**src/rtl/rv32_loader_pkg.sv**
```systemverilog
// Shared types and framing constants for the instruction memory loader.
`default_nettype none

package rv32_loader_pkg;

    typedef enum logic [2:0] {
        ST_IDLE  = 3'd0,
        ST_HDR   = 3'd1,
        ST_DATA  = 3'd2,
        ST_WRITE = 3'd3,
        ST_DONE  = 3'd4,
        ST_ERR   = 3'd5
    } loader_state_t;

    localparam int LDR_HDR_BYTES  = 4;
    localparam int LDR_WORD_BYTES = 4;

endpackage

`default_nettype wire

```
**src/rtl/instr_mem_loader_if.sv**
```systemverilog
// Host byte link, instruction memory write port and status bundle of the loader.
`default_nettype none

interface instr_mem_loader_if #(
    parameter int MEM_SIZE = 16384
);
    localparam int ADDR_SIZE = $clog2(MEM_SIZE);

    logic                 Load_Start;
    logic                 Load_Abort;
    logic [7:0]           Byte_In;
    logic                 Byte_Valid;
    logic                 Byte_Ready;
    logic                 Wr_En;
    logic [ADDR_SIZE-1:0] Wr_Addr;
    logic [31:0]          Wr_Data;
    logic                 Core_Hold;
    logic                 Load_Busy;
    logic                 Load_Done;
    logic                 Load_Err;

    modport master (
        output Load_Start, Load_Abort, Byte_In, Byte_Valid,
        input  Byte_Ready, Wr_En, Wr_Addr, Wr_Data,
        input  Core_Hold, Load_Busy, Load_Done, Load_Err
    );

    modport slave (
        input  Load_Start, Load_Abort, Byte_In, Byte_Valid,
        output Byte_Ready, Wr_En, Wr_Addr, Wr_Data,
        output Core_Hold, Load_Busy, Load_Done, Load_Err
    );

endinterface

`default_nettype wire

```
**src/rtl/instr_word_packer.sv**
```systemverilog
// Little-endian byte-to-word packer; Word_Out is the completed word in the cycle Word_Full is high.
`default_nettype none

module instr_word_packer
    import rv32_loader_pkg::*;
(
    input  logic        Clk_Core,
    input  logic        Rst_Core_N,
    input  logic        Clear,
    input  logic [7:0]  Byte_In,
    input  logic        Byte_Take,
    output logic [31:0] Word_Out,
    output logic        Word_Full
);

    logic [1:0]  cnt_q, cnt_d;
    logic [23:0] shreg_q, shreg_d;

    // Only three bytes of history are kept; the fourth is taken straight from the input.
    assign Word_Out  = {Byte_In, shreg_q};
    assign Word_Full = Byte_Take && (cnt_q == 2'(LDR_WORD_BYTES - 1));

    always_comb begin
        cnt_d   = cnt_q;
        shreg_d = shreg_q;
        if (Clear) begin
            cnt_d = 2'd0;
        end else if (Byte_Take) begin
            cnt_d   = cnt_q + 2'd1;
            shreg_d = {Byte_In, shreg_q[23:8]};
        end
    end

    always_ff @(posedge Clk_Core) begin
        if (!Rst_Core_N) begin
            cnt_q   <= 2'd0;
            shreg_q <= 24'd0;
        end else begin
            cnt_q   <= cnt_d;
            shreg_q <= shreg_d;
        end
    end

endmodule

`default_nettype wire

```
**src/rtl/instr_mem_loader.sv**
```systemverilog
// Instruction memory loader: parses a length-prefixed byte stream and writes words from address 0 upward.
`default_nettype none

module instr_mem_loader
    import rv32_loader_pkg::*;
#(
    parameter int DWIDTH   = 32,
    parameter int MEM_SIZE = 16384
) (
    input  logic              Clk_Core,
    input  logic              Rst_Core_N,
    instr_mem_loader_if.slave bus
);

    localparam int ADDR_SIZE = $clog2(MEM_SIZE);

    loader_state_t        state_q, state_d;
    logic                 hdr_full_q, hdr_full_d;
    logic [31:0]          n_q, n_d;
    logic [ADDR_SIZE:0]   word_cnt_q, word_cnt_d;
    logic [ADDR_SIZE-1:0] wr_addr_q, wr_addr_d;
    logic [DWIDTH-1:0]    wr_data_q, wr_data_d;

    logic                 byte_ready;
    logic                 byte_take;
    logic                 pk_clear;
    logic                 word_full;
    logic [31:0]          word_out;

    // Header is latched one cycle before it is judged, so no byte is taken in that cycle.
    assign byte_ready = !bus.Load_Abort &&
                        ((state_q == ST_HDR && !hdr_full_q) || state_q == ST_DATA);
    assign byte_take  = byte_ready && bus.Byte_Valid;

    instr_word_packer u_packer (
        .Clk_Core   (Clk_Core),
        .Rst_Core_N (Rst_Core_N),
        .Clear      (pk_clear),
        .Byte_In    (bus.Byte_In),
        .Byte_Take  (byte_take),
        .Word_Out   (word_out),
        .Word_Full  (word_full)
    );

    always_comb begin
        state_d    = state_q;
        hdr_full_d = hdr_full_q;
        n_d        = n_q;
        word_cnt_d = word_cnt_q;
        wr_addr_d  = wr_addr_q;
        wr_data_d  = wr_data_q;
        pk_clear   = 1'b0;

        case (state_q)
            ST_IDLE, ST_DONE, ST_ERR: begin
                if (bus.Load_Start) begin
                    state_d    = ST_HDR;
                    hdr_full_d = 1'b0;
                    word_cnt_d = '0;
                    wr_addr_d  = '0;
                    pk_clear   = 1'b1;
                end
            end
            ST_HDR: begin
                if (bus.Load_Abort) begin
                    state_d  = ST_ERR;
                    pk_clear = 1'b1;
                end else if (hdr_full_q) begin
                    if (n_q == 32'd0)
                        state_d = ST_DONE;
                    else if (n_q > 32'(MEM_SIZE))
                        state_d = ST_ERR;
                    else
                        state_d = ST_DATA;
                end else if (word_full) begin
                    n_d        = word_out;
                    hdr_full_d = 1'b1;
                end
            end
            ST_DATA: begin
                if (bus.Load_Abort) begin
                    state_d  = ST_ERR;
                    pk_clear = 1'b1;
                end else if (word_full) begin
                    wr_data_d = word_out;
                    state_d   = ST_WRITE;
                end
            end
            ST_WRITE: begin
                word_cnt_d = word_cnt_q + 1'b1;
                if (wr_addr_q != ADDR_SIZE'(MEM_SIZE - 1))
                    wr_addr_d = wr_addr_q + 1'b1;
                if (bus.Load_Abort)
                    state_d = ST_ERR;
                else if (word_cnt_d == n_q[ADDR_SIZE:0])
                    state_d = ST_DONE;
                else
                    state_d = ST_DATA;
            end
            default: state_d = ST_IDLE;
        endcase
    end

    always_ff @(posedge Clk_Core) begin
        if (!Rst_Core_N) begin
            state_q    <= ST_IDLE;
            hdr_full_q <= 1'b0;
            n_q        <= '0;
            word_cnt_q <= '0;
            wr_addr_q  <= '0;
            wr_data_q  <= '0;
        end else begin
            state_q    <= state_d;
            hdr_full_q <= hdr_full_d;
            n_q        <= n_d;
            word_cnt_q <= word_cnt_d;
            wr_addr_q  <= wr_addr_d;
            wr_data_q  <= wr_data_d;
        end
    end

    assign bus.Byte_Ready = byte_ready;
    assign bus.Wr_En      = (state_q == ST_WRITE);
    assign bus.Wr_Addr    = wr_addr_q;
    assign bus.Wr_Data    = wr_data_q;
    assign bus.Load_Busy  = (state_q == ST_HDR) || (state_q == ST_DATA) || (state_q == ST_WRITE);
    assign bus.Core_Hold  = bus.Load_Busy;
    assign bus.Load_Done  = (state_q == ST_DONE);
    assign bus.Load_Err   = (state_q == ST_ERR);

endmodule

`default_nettype wire

```
**src/flat_wrapper.sv**
```systemverilog
// flat-port wrapper written by rule: the top's interface ports become plain ports
module instr_mem_loader_flat import rv32_loader_pkg::*;
#(
    parameter int DWIDTH   = 32,
    parameter int MEM_SIZE = 16384
)
  (Clk_Core, Rst_Core_N, bus_Load_Start, bus_Load_Abort, bus_Byte_In, bus_Byte_Valid, bus_Byte_Ready, bus_Wr_En, bus_Wr_Addr, bus_Wr_Data, bus_Core_Hold, bus_Load_Busy, bus_Load_Done, bus_Load_Err);
  instr_mem_loader_if #(.MEM_SIZE(MEM_SIZE)) bus_i ();
  input  logic Clk_Core;
  input  logic Rst_Core_N;
  input wire logic [$bits(bus_i.Load_Start)-1:0] bus_Load_Start;
  input wire logic [$bits(bus_i.Load_Abort)-1:0] bus_Load_Abort;
  input wire logic [$bits(bus_i.Byte_In)-1:0] bus_Byte_In;
  input wire logic [$bits(bus_i.Byte_Valid)-1:0] bus_Byte_Valid;
  output wire logic [$bits(bus_i.Byte_Ready)-1:0] bus_Byte_Ready;
  output wire logic [$bits(bus_i.Wr_En)-1:0] bus_Wr_En;
  output wire logic [$bits(bus_i.Wr_Addr)-1:0] bus_Wr_Addr;
  output wire logic [$bits(bus_i.Wr_Data)-1:0] bus_Wr_Data;
  output wire logic [$bits(bus_i.Core_Hold)-1:0] bus_Core_Hold;
  output wire logic [$bits(bus_i.Load_Busy)-1:0] bus_Load_Busy;
  output wire logic [$bits(bus_i.Load_Done)-1:0] bus_Load_Done;
  output wire logic [$bits(bus_i.Load_Err)-1:0] bus_Load_Err;
  assign bus_i.Load_Start = bus_Load_Start;
  assign bus_i.Load_Abort = bus_Load_Abort;
  assign bus_i.Byte_In = bus_Byte_In;
  assign bus_i.Byte_Valid = bus_Byte_Valid;
  assign bus_Byte_Ready = bus_i.Byte_Ready;
  assign bus_Wr_En = bus_i.Wr_En;
  assign bus_Wr_Addr = bus_i.Wr_Addr;
  assign bus_Wr_Data = bus_i.Wr_Data;
  assign bus_Core_Hold = bus_i.Core_Hold;
  assign bus_Load_Busy = bus_i.Load_Busy;
  assign bus_Load_Done = bus_i.Load_Done;
  assign bus_Load_Err = bus_i.Load_Err;
  instr_mem_loader #(.DWIDTH(DWIDTH), .MEM_SIZE(MEM_SIZE)) u_core (.Clk_Core(Clk_Core), .Rst_Core_N(Rst_Core_N), .bus(bus_i));
endmodule
```
**config.mk**
```make
export PLATFORM = ihp-sg13g2
export DESIGN_NAME = instr_mem_loader_flat
export DESIGN_NICKNAME = d
export VERILOG_FILES = /design/src/rtl/rv32_loader_pkg.sv /design/src/rtl/instr_mem_loader_if.sv /design/src/rtl/instr_word_packer.sv /design/src/rtl/instr_mem_loader.sv /design/src/flat_wrapper.sv
export SDC_FILE = /design/constraint.sdc
export NUM_CORES = 1
export LEC_CHECK = 0
export BUFFER_PORTS_ARGS = -buffer_cell sg13g2_buf_2
export CORE_ASPECT_RATIO = 0.8
export CORE_MARGIN = 24
export CORE_UTILIZATION = 40
export DETAILED_ROUTE_END_ITERATION = 12
export PLACE_DENSITY_LB_ADDON = 0.08
export SLEW_MARGIN = 10
export SYNTH_ARGS = -nofsm -noshare
export SYNTH_HDL_FRONTEND = slang
export SYNTH_HIERARCHICAL = 1
export SYNTH_SLANG_ARGS = --single-unit
```
**constraint.sdc**
```tcl
create_clock -name Clk_Core -period 1.9 [get_ports Clk_Core]
set_input_delay 0.19 -clock Clk_Core [delete_from_list [all_inputs] [get_ports Clk_Core]]
set_output_delay 0.19 -clock Clk_Core [all_outputs]
set_load 0.02 [all_outputs]
```
==> metrics.txt, run 1 <==
first-pass GRT wire length=approximately 38000 µm; Yosys reg bits=123; area of the mapped netlist=11900 µm²; wire per inst=24.3 µm; # DRC=0; CTS tree=built; clock slew at reported path FFs=20 ps; total wire length=23700 µm; vias in the first global route=5780; worst-path cell chain=nand2b_1 > o21ai_1 > and2_2 > and2_2 > and3_2 > nand2_1 > nor4_1 > buf_2 > buf_2 > buf_1 > nand2_1 > a21oi_1; RSZ-0062 raised after global routing=false; synthesized area per cell=16.2 µm²; Crit path max-delay family=simple AND/OR/NAND/NOR gates; starting density of the core=40.9%; Distinct cells, synth=35; Port-buffer cells=64; Worst setup EP type=register; Vias/cell=5.56; actual slew at the worst max-slew pin=about 350 ps; PwrDens=509 nW/µm²; Tot GR Track Use=6.60%; outcome=finished with violations; H-Tree Depth=5; Synth area leaders=dfrbpq_1 51%, a21oi_1 7.1%, nand2b_1 6.4%; Die Ht=roughly 200 µm; Worst Hold Class=primary input to register; VDD IR-drop max=around 7500 µV; Slew Limit Headroom=86.1%; final hold violations=0; worst setup slack after layout=164 ps; Worst Path Max Fanout=7; initial antenna violation count=0; Final Setup Violations=0; largest net degree at the start of global routing=17; die area=48800 µm²; Tmin final=1740 ps; root buffer cell=buf_8; setup TNS=0 ps; max-cap check violation count=0; boundary pin count=65; Area growth syn-to-layout=24.3%; Fin Hold WS=27.6 ps; CP startpoint kind=register; register area share after synthesis=50.5%; Post-Syn Instances=approximately 740; dpl hpwl=18100 µm; DP Worst Slack=about 50 ps; RD Place Congestion=between 0.4 and 0.5; Final Max Tran Viols=0; clock buffer depth=3; Post-layout nets=984; fmax=approximately 580 MHz; hold path endpoint=u_core/n_q[26]; fraction of the cycle the final worst path needs=91.4%; hold_sp=bus_Byte_In[2]; Synth Warn #=5; Yosys top cell area share=50.5%; Inserted Diodes=0; slowest CP cell=dfrbpq_1; global route total overflow=0; max-fanout violation count=1; clock skew=6.22 ps; final core utilization=50.8%; Worst path max stage delay=230 ps; Inserted Clock Buffers=49; FF-to-FF End=u_core/n_q[12]; tap cell count=0; WP data arrival=1970 ps; share of layout cells above drive strength 1=14.8%; most frequent cell after synthesis=dfrbpq_1; DRT iter0 DRCs=158; path depth of the worst reg2reg path=12; most instantiated cells after synthesis=123 x dfrbpq_1, 93 x a21oi_1, 84 x nand2b_1; core area=between 20000 and 30000 µm²; placed inst area=13200 µm²; num rows=40; WP data required=about 2100 ps; crit path buf inv count=3; DRT antenna net count=0; worst r2r src=u_core/state_q[0]; DRT Pass-1 Iters=5; vias=5416; failing checks=max-fanout violations; Synth area leader=dfrbpq_1; Synth Flop Type=dfrbpq_1; design area=14800 µm²; Hold Path Depth=3; Crit Path Category=register to register; Clk Latency, worst-skew pair=370 ps; clk sink count=123; leakage=972 nW; Chip Width=241 µm; flop-to-flop setup slack=160 ps
[tightest hold or removal path: stages]
cell	delay, ps
buf_2	80
nand2_1	40
a21oi_1	50
[report_power, final]
part	switching, mW	internal [mW]	total, mW
sequential	0.0311	3.56	3.59
combinational	0.298	0.169	0.467
clock	0.996	2.50	3.49
total	1.33	6.22	7.55
[layout make-up]
class | instances | area (µm²)
clock buffers | 49 | 1500
clock inverters | 5 | 27.2
tie cells | 123 | 893
repair buffers | 131 | 1140
fillers | 1702 | 14300
multi-input cells | 525 | 5130
inverters | 18 | 98.0
flip-flops and latches | 123 | 6030
[cells in the final DEF, fill, tap and decap left out, types with 3 or more instances in the layout]
cell type,instances
a21o_1,3
a21oi_1,93
a221oi_1,6
a22oi_1,7
and2_1,32
and3_1,9
and4_1,8
buf_1,46
buf_16,16
buf_2,80
buf_8,34
dfrbpq_1,123
inv_1,23
mux2_1,21
mux2_2,5
nand2_1,83
nand2b_1,84
nand3_1,16
nand3b_1,5
nand4_1,17
nor2_1,42
nor2b_1,8
nor3_1,13
nor4_1,10
o21ai_1,31
tiehi,123
xnor2_1,12
xor2_1,8
[registers in the layout (all words and copies together) (netlist names)]
name	cells
u_core/bus.Wr_Data	32
u_core/bus.Wr_Addr	14
u_core/hdr_full_q	1
u_core/u_packer/shreg_q	24
u_core/u_packer/cnt_q	2
u_core/state_q	3
u_core/word_cnt_q	15
u_core/n_q	32
[per-layer routing]
layer   routed length [µm]  GRT usage, %
Metal5                   0             0
Metal2               11900          14.7
Metal4                 228             0
Metal3               11500          11.9
[per-stage QoR]
stage          std cells  power [mW]
2_1_floorplan        857        3.97
3_3_place_gp         915        4.07
3_5_place_dp         915        4.08
4_1_cts              971        7.60
5_1_grt              974        7.80
6_report             974        7.55
[logic make-up (layout without fill, tap and decap cells)]
| group | Yosys count | count (layout) | share of synthesized area [%] |
|---|---|---|---|
| flip-flops | 123 | 123 | 50.5 |
| buffers and inverters | 86 | 203 | 6.31 |
| other | 2 | 123 | 0.122 |
| AND/OR/NAND/NOR | 339 | 339 | 25.4 |
| AO/OA/AOI/OAI | 140 | 140 | 11.1 |
| multiplexers | 26 | 26 | 4.03 |
| XOR/XNOR | 20 | 20 | 2.43 |
[timing repair]
action / 4_1_cts / 5_1_grt
setup buffers: 0 / 3
setup endpoints to repair: 0 / 51
endpoints found under the hold margin: 2 / 0
gates resized for setup: 0 / 11
hold buffers: 2 / 0
[worst max path at each step]
stage                 startpoint                endpoint  slack [ps]  cells past startpoint
2_1_floorplan  u_core/state_q[0]  u_core/bus.Wr_Data[10]         210                     12
3_5_place_dp   u_core/state_q[0]          u_core/n_q[29]          50                     12
5_1_grt        u_core/state_q[0]           u_core/n_q[1]           5                     12
6_report       u_core/state_q[0]          u_core/n_q[12]         160                     12
4_1_cts        u_core/state_q[0]          u_core/n_q[28]          30                     12
3_3_place_gp   u_core/state_q[0]          u_core/n_q[30]         160                     12
(Power assumes the default switching activity.)
==> run 2: changes to the inputs <==
--- a/config.mk
+++ b/config.mk
@@ -10,7 +10,9 @@
 export CORE_MARGIN = 24
 export CORE_UTILIZATION = 40
 export DETAILED_ROUTE_END_ITERATION = 12
+export HOLD_SLACK_MARGIN = 0.05
 export PLACE_DENSITY_LB_ADDON = 0.08
+export SKIP_CTS_REPAIR_TIMING = 1
 export SLEW_MARGIN = 10
 export SYNTH_ARGS = -nofsm -noshare
 export SYNTH_HDL_FRONTEND = slang
==> metrics.txt, run 2 (synthesis results as in run 1) <==
clk sink count=123 (unchanged); clock skew=6.17 ps (-0.0459 ps); outcome=finished with violations; Slew Limit Headroom=86.1% (about the same); vias in the first global route=5773 (-0.12%); # DRC=0 (unchanged); first-pass GRT wire length=37900 µm (about the same); Tot GR Track Use=6.60% (unchanged); Crit Path Category=register to register; boundary pin count=65 (unchanged); Vias/cell=5.56 (about the same); share of layout cells above drive strength 1=14.7% (-0.11 points); Metal4 wire length=170 µm (-25%); Worst setup EP type=register; H-Tree Depth=5 (unchanged); actual slew at the worst max-slew pin=348 ps (-1.25 ps); Inserted Clock Buffers=49 (unchanged); final hold violations=0 (unchanged); DRT Pass-1 Iters=4 (-1); slowest CP cell=dfrbpq_1; total wire length=23800 µm (+0.54%); Crit path max-delay family=simple AND/OR/NAND/NOR gates; worst-path cell chain=nand2b_1 > o21ai_1 > and2_2 > and2_2 > and3_2 > nand2_1 > nor4_1 > buf_2 > buf_2 > buf_1 > nand2_1 > a21oi_1; core area=29200 µm² (unchanged); Die Ht=202 µm (unchanged); Final Setup Violations=0 (unchanged); PwrDens=506 nW/µm² (-0.64%); die area=48800 µm² (unchanged); num rows=40 (unchanged); largest net degree at the start of global routing=17 (unchanged); initial antenna violation count=0 (unchanged); failing checks=max-fanout violations; dpl hpwl=18100 µm (unchanged); clock buffer depth=3 (unchanged); Port-buffer cells=64 (unchanged); Inserted Diodes=0 (unchanged); DR top layer=Metal4; clock slew at reported path FFs=20 ps (about the same); vias=5454 (+0.70%); leakage=968 nW (-0.40%); crit path buf inv count=3 (unchanged); Worst Hold Class=primary input to register; CP startpoint kind=register; DRT antenna net count=0 (unchanged); wire per inst=24.3 µm (-0.18%); fraction of the cycle the final worst path needs=91.4% (about the same); starting density of the core=40.9% (unchanged); VDD IR-drop max=7470 µV (about the same); Area growth syn-to-layout=25.3%; Metal3 routed WL=11600 µm (+0.49%); root buffer cell=buf_8; Fin Hold WS=113 ps (+85.8 ps); RD Place Congestion=0.488 (unchanged); max-fanout violation count=1 (unchanged); setup TNS=0 ps (unchanged); tap cell count=0 (unchanged); Post-layout nets=991 (+0.71%); Worst path max stage delay=230 ps (about the same); Metal2 Wirelength=12000 µm (+1.1%); DRT iter0 DRCs=168 (+6.3%); max-cap check violation count=0 (unchanged); global route total overflow=0 (unchanged); Chip Width=241 µm (unchanged); WP data required=2140 ps (about the same); power after layout=7.56 mW (+0.13%); WP data arrival=1970 ps (about the same); most frequent cells in the layout=123 x dfrbpq_1, 123 x tiehi, 93 x a21oi_1; CTS tree=built; Clk Latency, worst-skew pair=370 ps (about the same); Worst Path Max Fanout=7 (unchanged); Final Max Tran Viols=0 (unchanged); fmax=576 MHz (about the same); Tmin final=1740 ps (+0.122 ps)
run 2: cell types whose count changed in the layout (fill, tap and decap cells not counted), sizes merged:
cell	delta
dlygate4sd3	+7
run 2: worst register-to-register path, stage by stage, from the launching register on:
cell and delay, ps:
dfrbpq_1 230, nand2b_1 90, o21ai_1 100, and2_2 140
and2_2 130, and3_2 180, nand2_1 80, nor4_1 120
buf_2 150, buf_2 110, buf_1 100, nand2_1 90
a21oi_1 90
run 2: path summary, 6_finish.rpt:
check                                        from                       end  slack [ps]  depth (start not counted)
worst max-delay path            u_core/state_q[0]            u_core/n_q[12]         160                         12
worst min-delay path               bus_Byte_Valid  u_core/u_packer/cnt_q[0]         110                          4
worst max register to register  u_core/state_q[0]            u_core/n_q[12]         160                         12
worst min register to register     u_core/n_q[29]            u_core/n_q[29]         300                          2
run 2: final cells by class:
type,count,area [µm²]
inverters,18,98.0
tie cells,123,893
clock inverters,5,27.2
fillers,1691,14200
repair buffers,138,1260
multi-input cells,525,5130
clock buffers,49,1500
flip-flops and latches,123,6030
run 2: metal layers:
metal / vias to the layer above / track usage [%]
Metal1: 2942 / -
Metal2: 2464 / 14.7
Metal3: 48 / 11.9
Metal4: 0 / 0
Metal5: - / 0
run 2: through the flow:
| stage | setup WS (ps) | cells | instance area, µm² | util (%) |
|---|---|---|---|---|
| floorplan | 213 | 857 | 12800 | - |
| global placement | 160 | 915 | 13200 | 45.3 |
| detailed placement | 50.1 | 915 | 13200 | 45.3 |
| CTS | 34.4 | 969 | 14700 | 50.5 |
| global route | -1.70 | 981 | 14900 | 51.2 |
| finish | 163 | 981 | 14900 | 51.2 |
run 2: power breakdown:
part / switching (mW) / internal, mW
clock: 0.995 / 2.50
sequential: 0.0313 / 3.56
combinational: 0.301 / 0.177
==> run 3: changes to the inputs <==
--- a/config.mk
+++ b/config.mk
@@ -5,11 +5,11 @@
 export SDC_FILE = /design/constraint.sdc
 export NUM_CORES = 1
 export LEC_CHECK = 0
-export BUFFER_PORTS_ARGS = -buffer_cell sg13g2_buf_2
 export CORE_ASPECT_RATIO = 0.8
 export CORE_MARGIN = 24
 export CORE_UTILIZATION = 40
 export DETAILED_ROUTE_END_ITERATION = 12
+export DONT_BUFFER_PORTS = 1
 export HOLD_SLACK_MARGIN = 0.05
 export PLACE_DENSITY_LB_ADDON = 0.08
 export SKIP_CTS_REPAIR_TIMING = 1
==> metrics.txt, run 3 (synthesis results as in run 1) <==
die area=48800 µm² (unchanged); RD Place Congestion=0.481 (-1.5%); vias=5323 (-2.4%); DRT antenna net count=0 (unchanged); most frequent cells in the layout=123 x dfrbpq_1, 123 x tiehi, 93 x a21oi_1; RSZ-0062 raised after global routing=false; clock buffer depth=3 (unchanged); final hold violations=0 (unchanged); Area growth syn-to-layout=21.3%; max-cap check violation count=0 (unchanged); Hold Path Depth=3 (-1); PwrDens=522 nW/µm² (+3.1%); global route total overflow=0 (unchanged); Tot GR Track Use=6.59% (-0.014 points); failing checks=max-fanout violations; clk sink count=123 (unchanged); flop-to-flop setup slack=180 ps (+20 ps); Inserted Diodes=0 (unchanged); Post-layout nets=937 (-5.4%); slowest CP cell=dfrbpq_1; wire per inst=26.4 µm (+8.8%); Vias/cell=5.74 (+3.3%); fraction of the cycle the final worst path needs=90.8% (-0.57 points); actual slew at the worst max-slew pin=676 ps (+327 ps); starting density of the core=40.9% (unchanged); VDD IR-drop max=8200 µV (+9.8%); Worst path max stage delay=220 ps (about the same); dpl hpwl=18100 µm (about the same); Clk Latency, worst-skew pair=370 ps (about the same); Chip Width=241 µm (unchanged); leakage=995 nW (+2.7%); Worst Hold Class=primary input to register; Critical path origin=u_core/state_q[1]; Worst path most repeated cell=buf_1; total wire length=24500 µm (+2.8%); # DRC=0 (unchanged); vias in the first global route=5409 (-6.3%); Tmin final=1730 ps (-10.8 ps); outcome=finished with violations; Crit Path Category=register to output pin; clock slew at reported path FFs=20 ps (about the same); WP data required=1710 ps (-430 ps); fmax=579 MHz (+0.63%); H-Tree Depth=5 (unchanged); num rows=40 (unchanged); Slew Limit Headroom=73.1% (-13 points); Port-buffer cells=0 (-100%); largest net degree at the start of global routing=35 (+18); DRT iter0 DRCs=188 (+12%); setup TNS=0 ps (unchanged); Die Ht=202 µm (unchanged); core area=29200 µm² (unchanged); worst-path cell chain=buf_1 > buf_1 > nand2_2 > inv_2 > buf_2 > buf_4 > buf_1; Inserted Clock Buffers=49 (unchanged); hold path endpoint=u_core/u_packer/cnt_q[0]; placed insts=857 (-6.3%); clock skew=4.39 ps (-1.78 ps); CTS tree=built; crit path buf inv count=6 (+3); WP data arrival=1540 ps (-430 ps); FF-to-FF End=u_core/bus.Wr_Data[29]; CP startpoint kind=register; DRT Pass-1 Iters=4 (unchanged); boundary pin count=65 (unchanged); share of layout cells above drive strength 1=8.52% (-6.2 points); Worst Path Max Fanout=7 (unchanged); Crit path max-delay family=buffers and inverters; Final Setup Violations=0 (unchanged); initial antenna violation count=0 (unchanged); post-route insts no fill=927 (-5.5%); root buffer cell=buf_8; first-pass GRT wire length=36800 µm (-2.7%); Worst setup EP type=output pin; path depth of the worst reg2reg path=12 (unchanged); worst r2r src=u_core/state_q[1]; Final Max Tran Viols=0 (unchanged); tap cell count=0 (unchanged); max-fanout violation count=2 (+1); hold_sp=bus_Byte_Valid
run 3: per-layer routing:
| metal | global-route usage [%] | wire, µm |
|---|---|---|
| Metal2 | 14.8 | 12100 |
| Metal3 | 11.7 | 11900 |
| Metal4 | 0.115 | 408 |
| Metal5 | 0 | 0 |
run 3: area by class of cell:
| type | count | area, µm² |
|---|---|---|
| Fill cell | 1701 | 14700 |
| Sequential cell | 123 | 6030 |
| Multi-Input combinational cell | 525 | 5140 |
| Clock buffer | 49 | 1500 |
| Tie cell | 123 | 893 |
| Timing Repair Buffer | 84 | 767 |
| Inverter | 18 | 99.8 |
| Clock inverter | 5 | 27.2 |
run 3: per-stage QoR:
| stage | hold WS [ps] | utilization (%) | power, mW | setup slack, ps | area (µm²) |
|---|---|---|---|---|---|
| 2_1_floorplan | 282 | - | 3.97 | 213 | 12800 |
| 3_3_place_gp | 292 | 43.4 | 4.04 | 171 | 12700 |
| 3_5_place_dp | 300 | 43.4 | 4.04 | 83.4 | 12700 |
| 4_1_cts | -101 | 48.7 | 7.55 | 21.9 | 14200 |
| 5_1_grt | 55.4 | 49.6 | 7.78 | 21.5 | 14500 |
| 6_report | 58.1 | 49.6 | 7.54 | 174 | 14500 |
run 3: power by group:
part / total (mW) / internal [mW] / switching, mW
sequential: 3.58 / 3.56 / 0.0245
clock: 3.50 / 2.50 / 1.00
combinational: 0.460 / 0.162 / 0.298
total: 7.54 / 6.22 / 1.33
run 3: how the worst max path moves through the flow:
stage	endpoint	slack (ps)	depth (start not counted)
CTS	bus_Wr_En	20	7
global placement	u_core/n_q[1]	170	12
finish	bus_Wr_En	170	7
floorplan	u_core/bus.Wr_Data[10]	210	12
detailed placement	u_core/n_q[0]	80	12
global route	u_core/bus.Wr_Data[29]	20	12
run 3: worst register-to-register path: cells and delay by family, from the launching register on:
kind,cells,stage delay (ps)
AOI/OAI and AO/OA,2,170
and+or+nand+nor,7,810
buffers and inverters,3,400
DFF,1,210
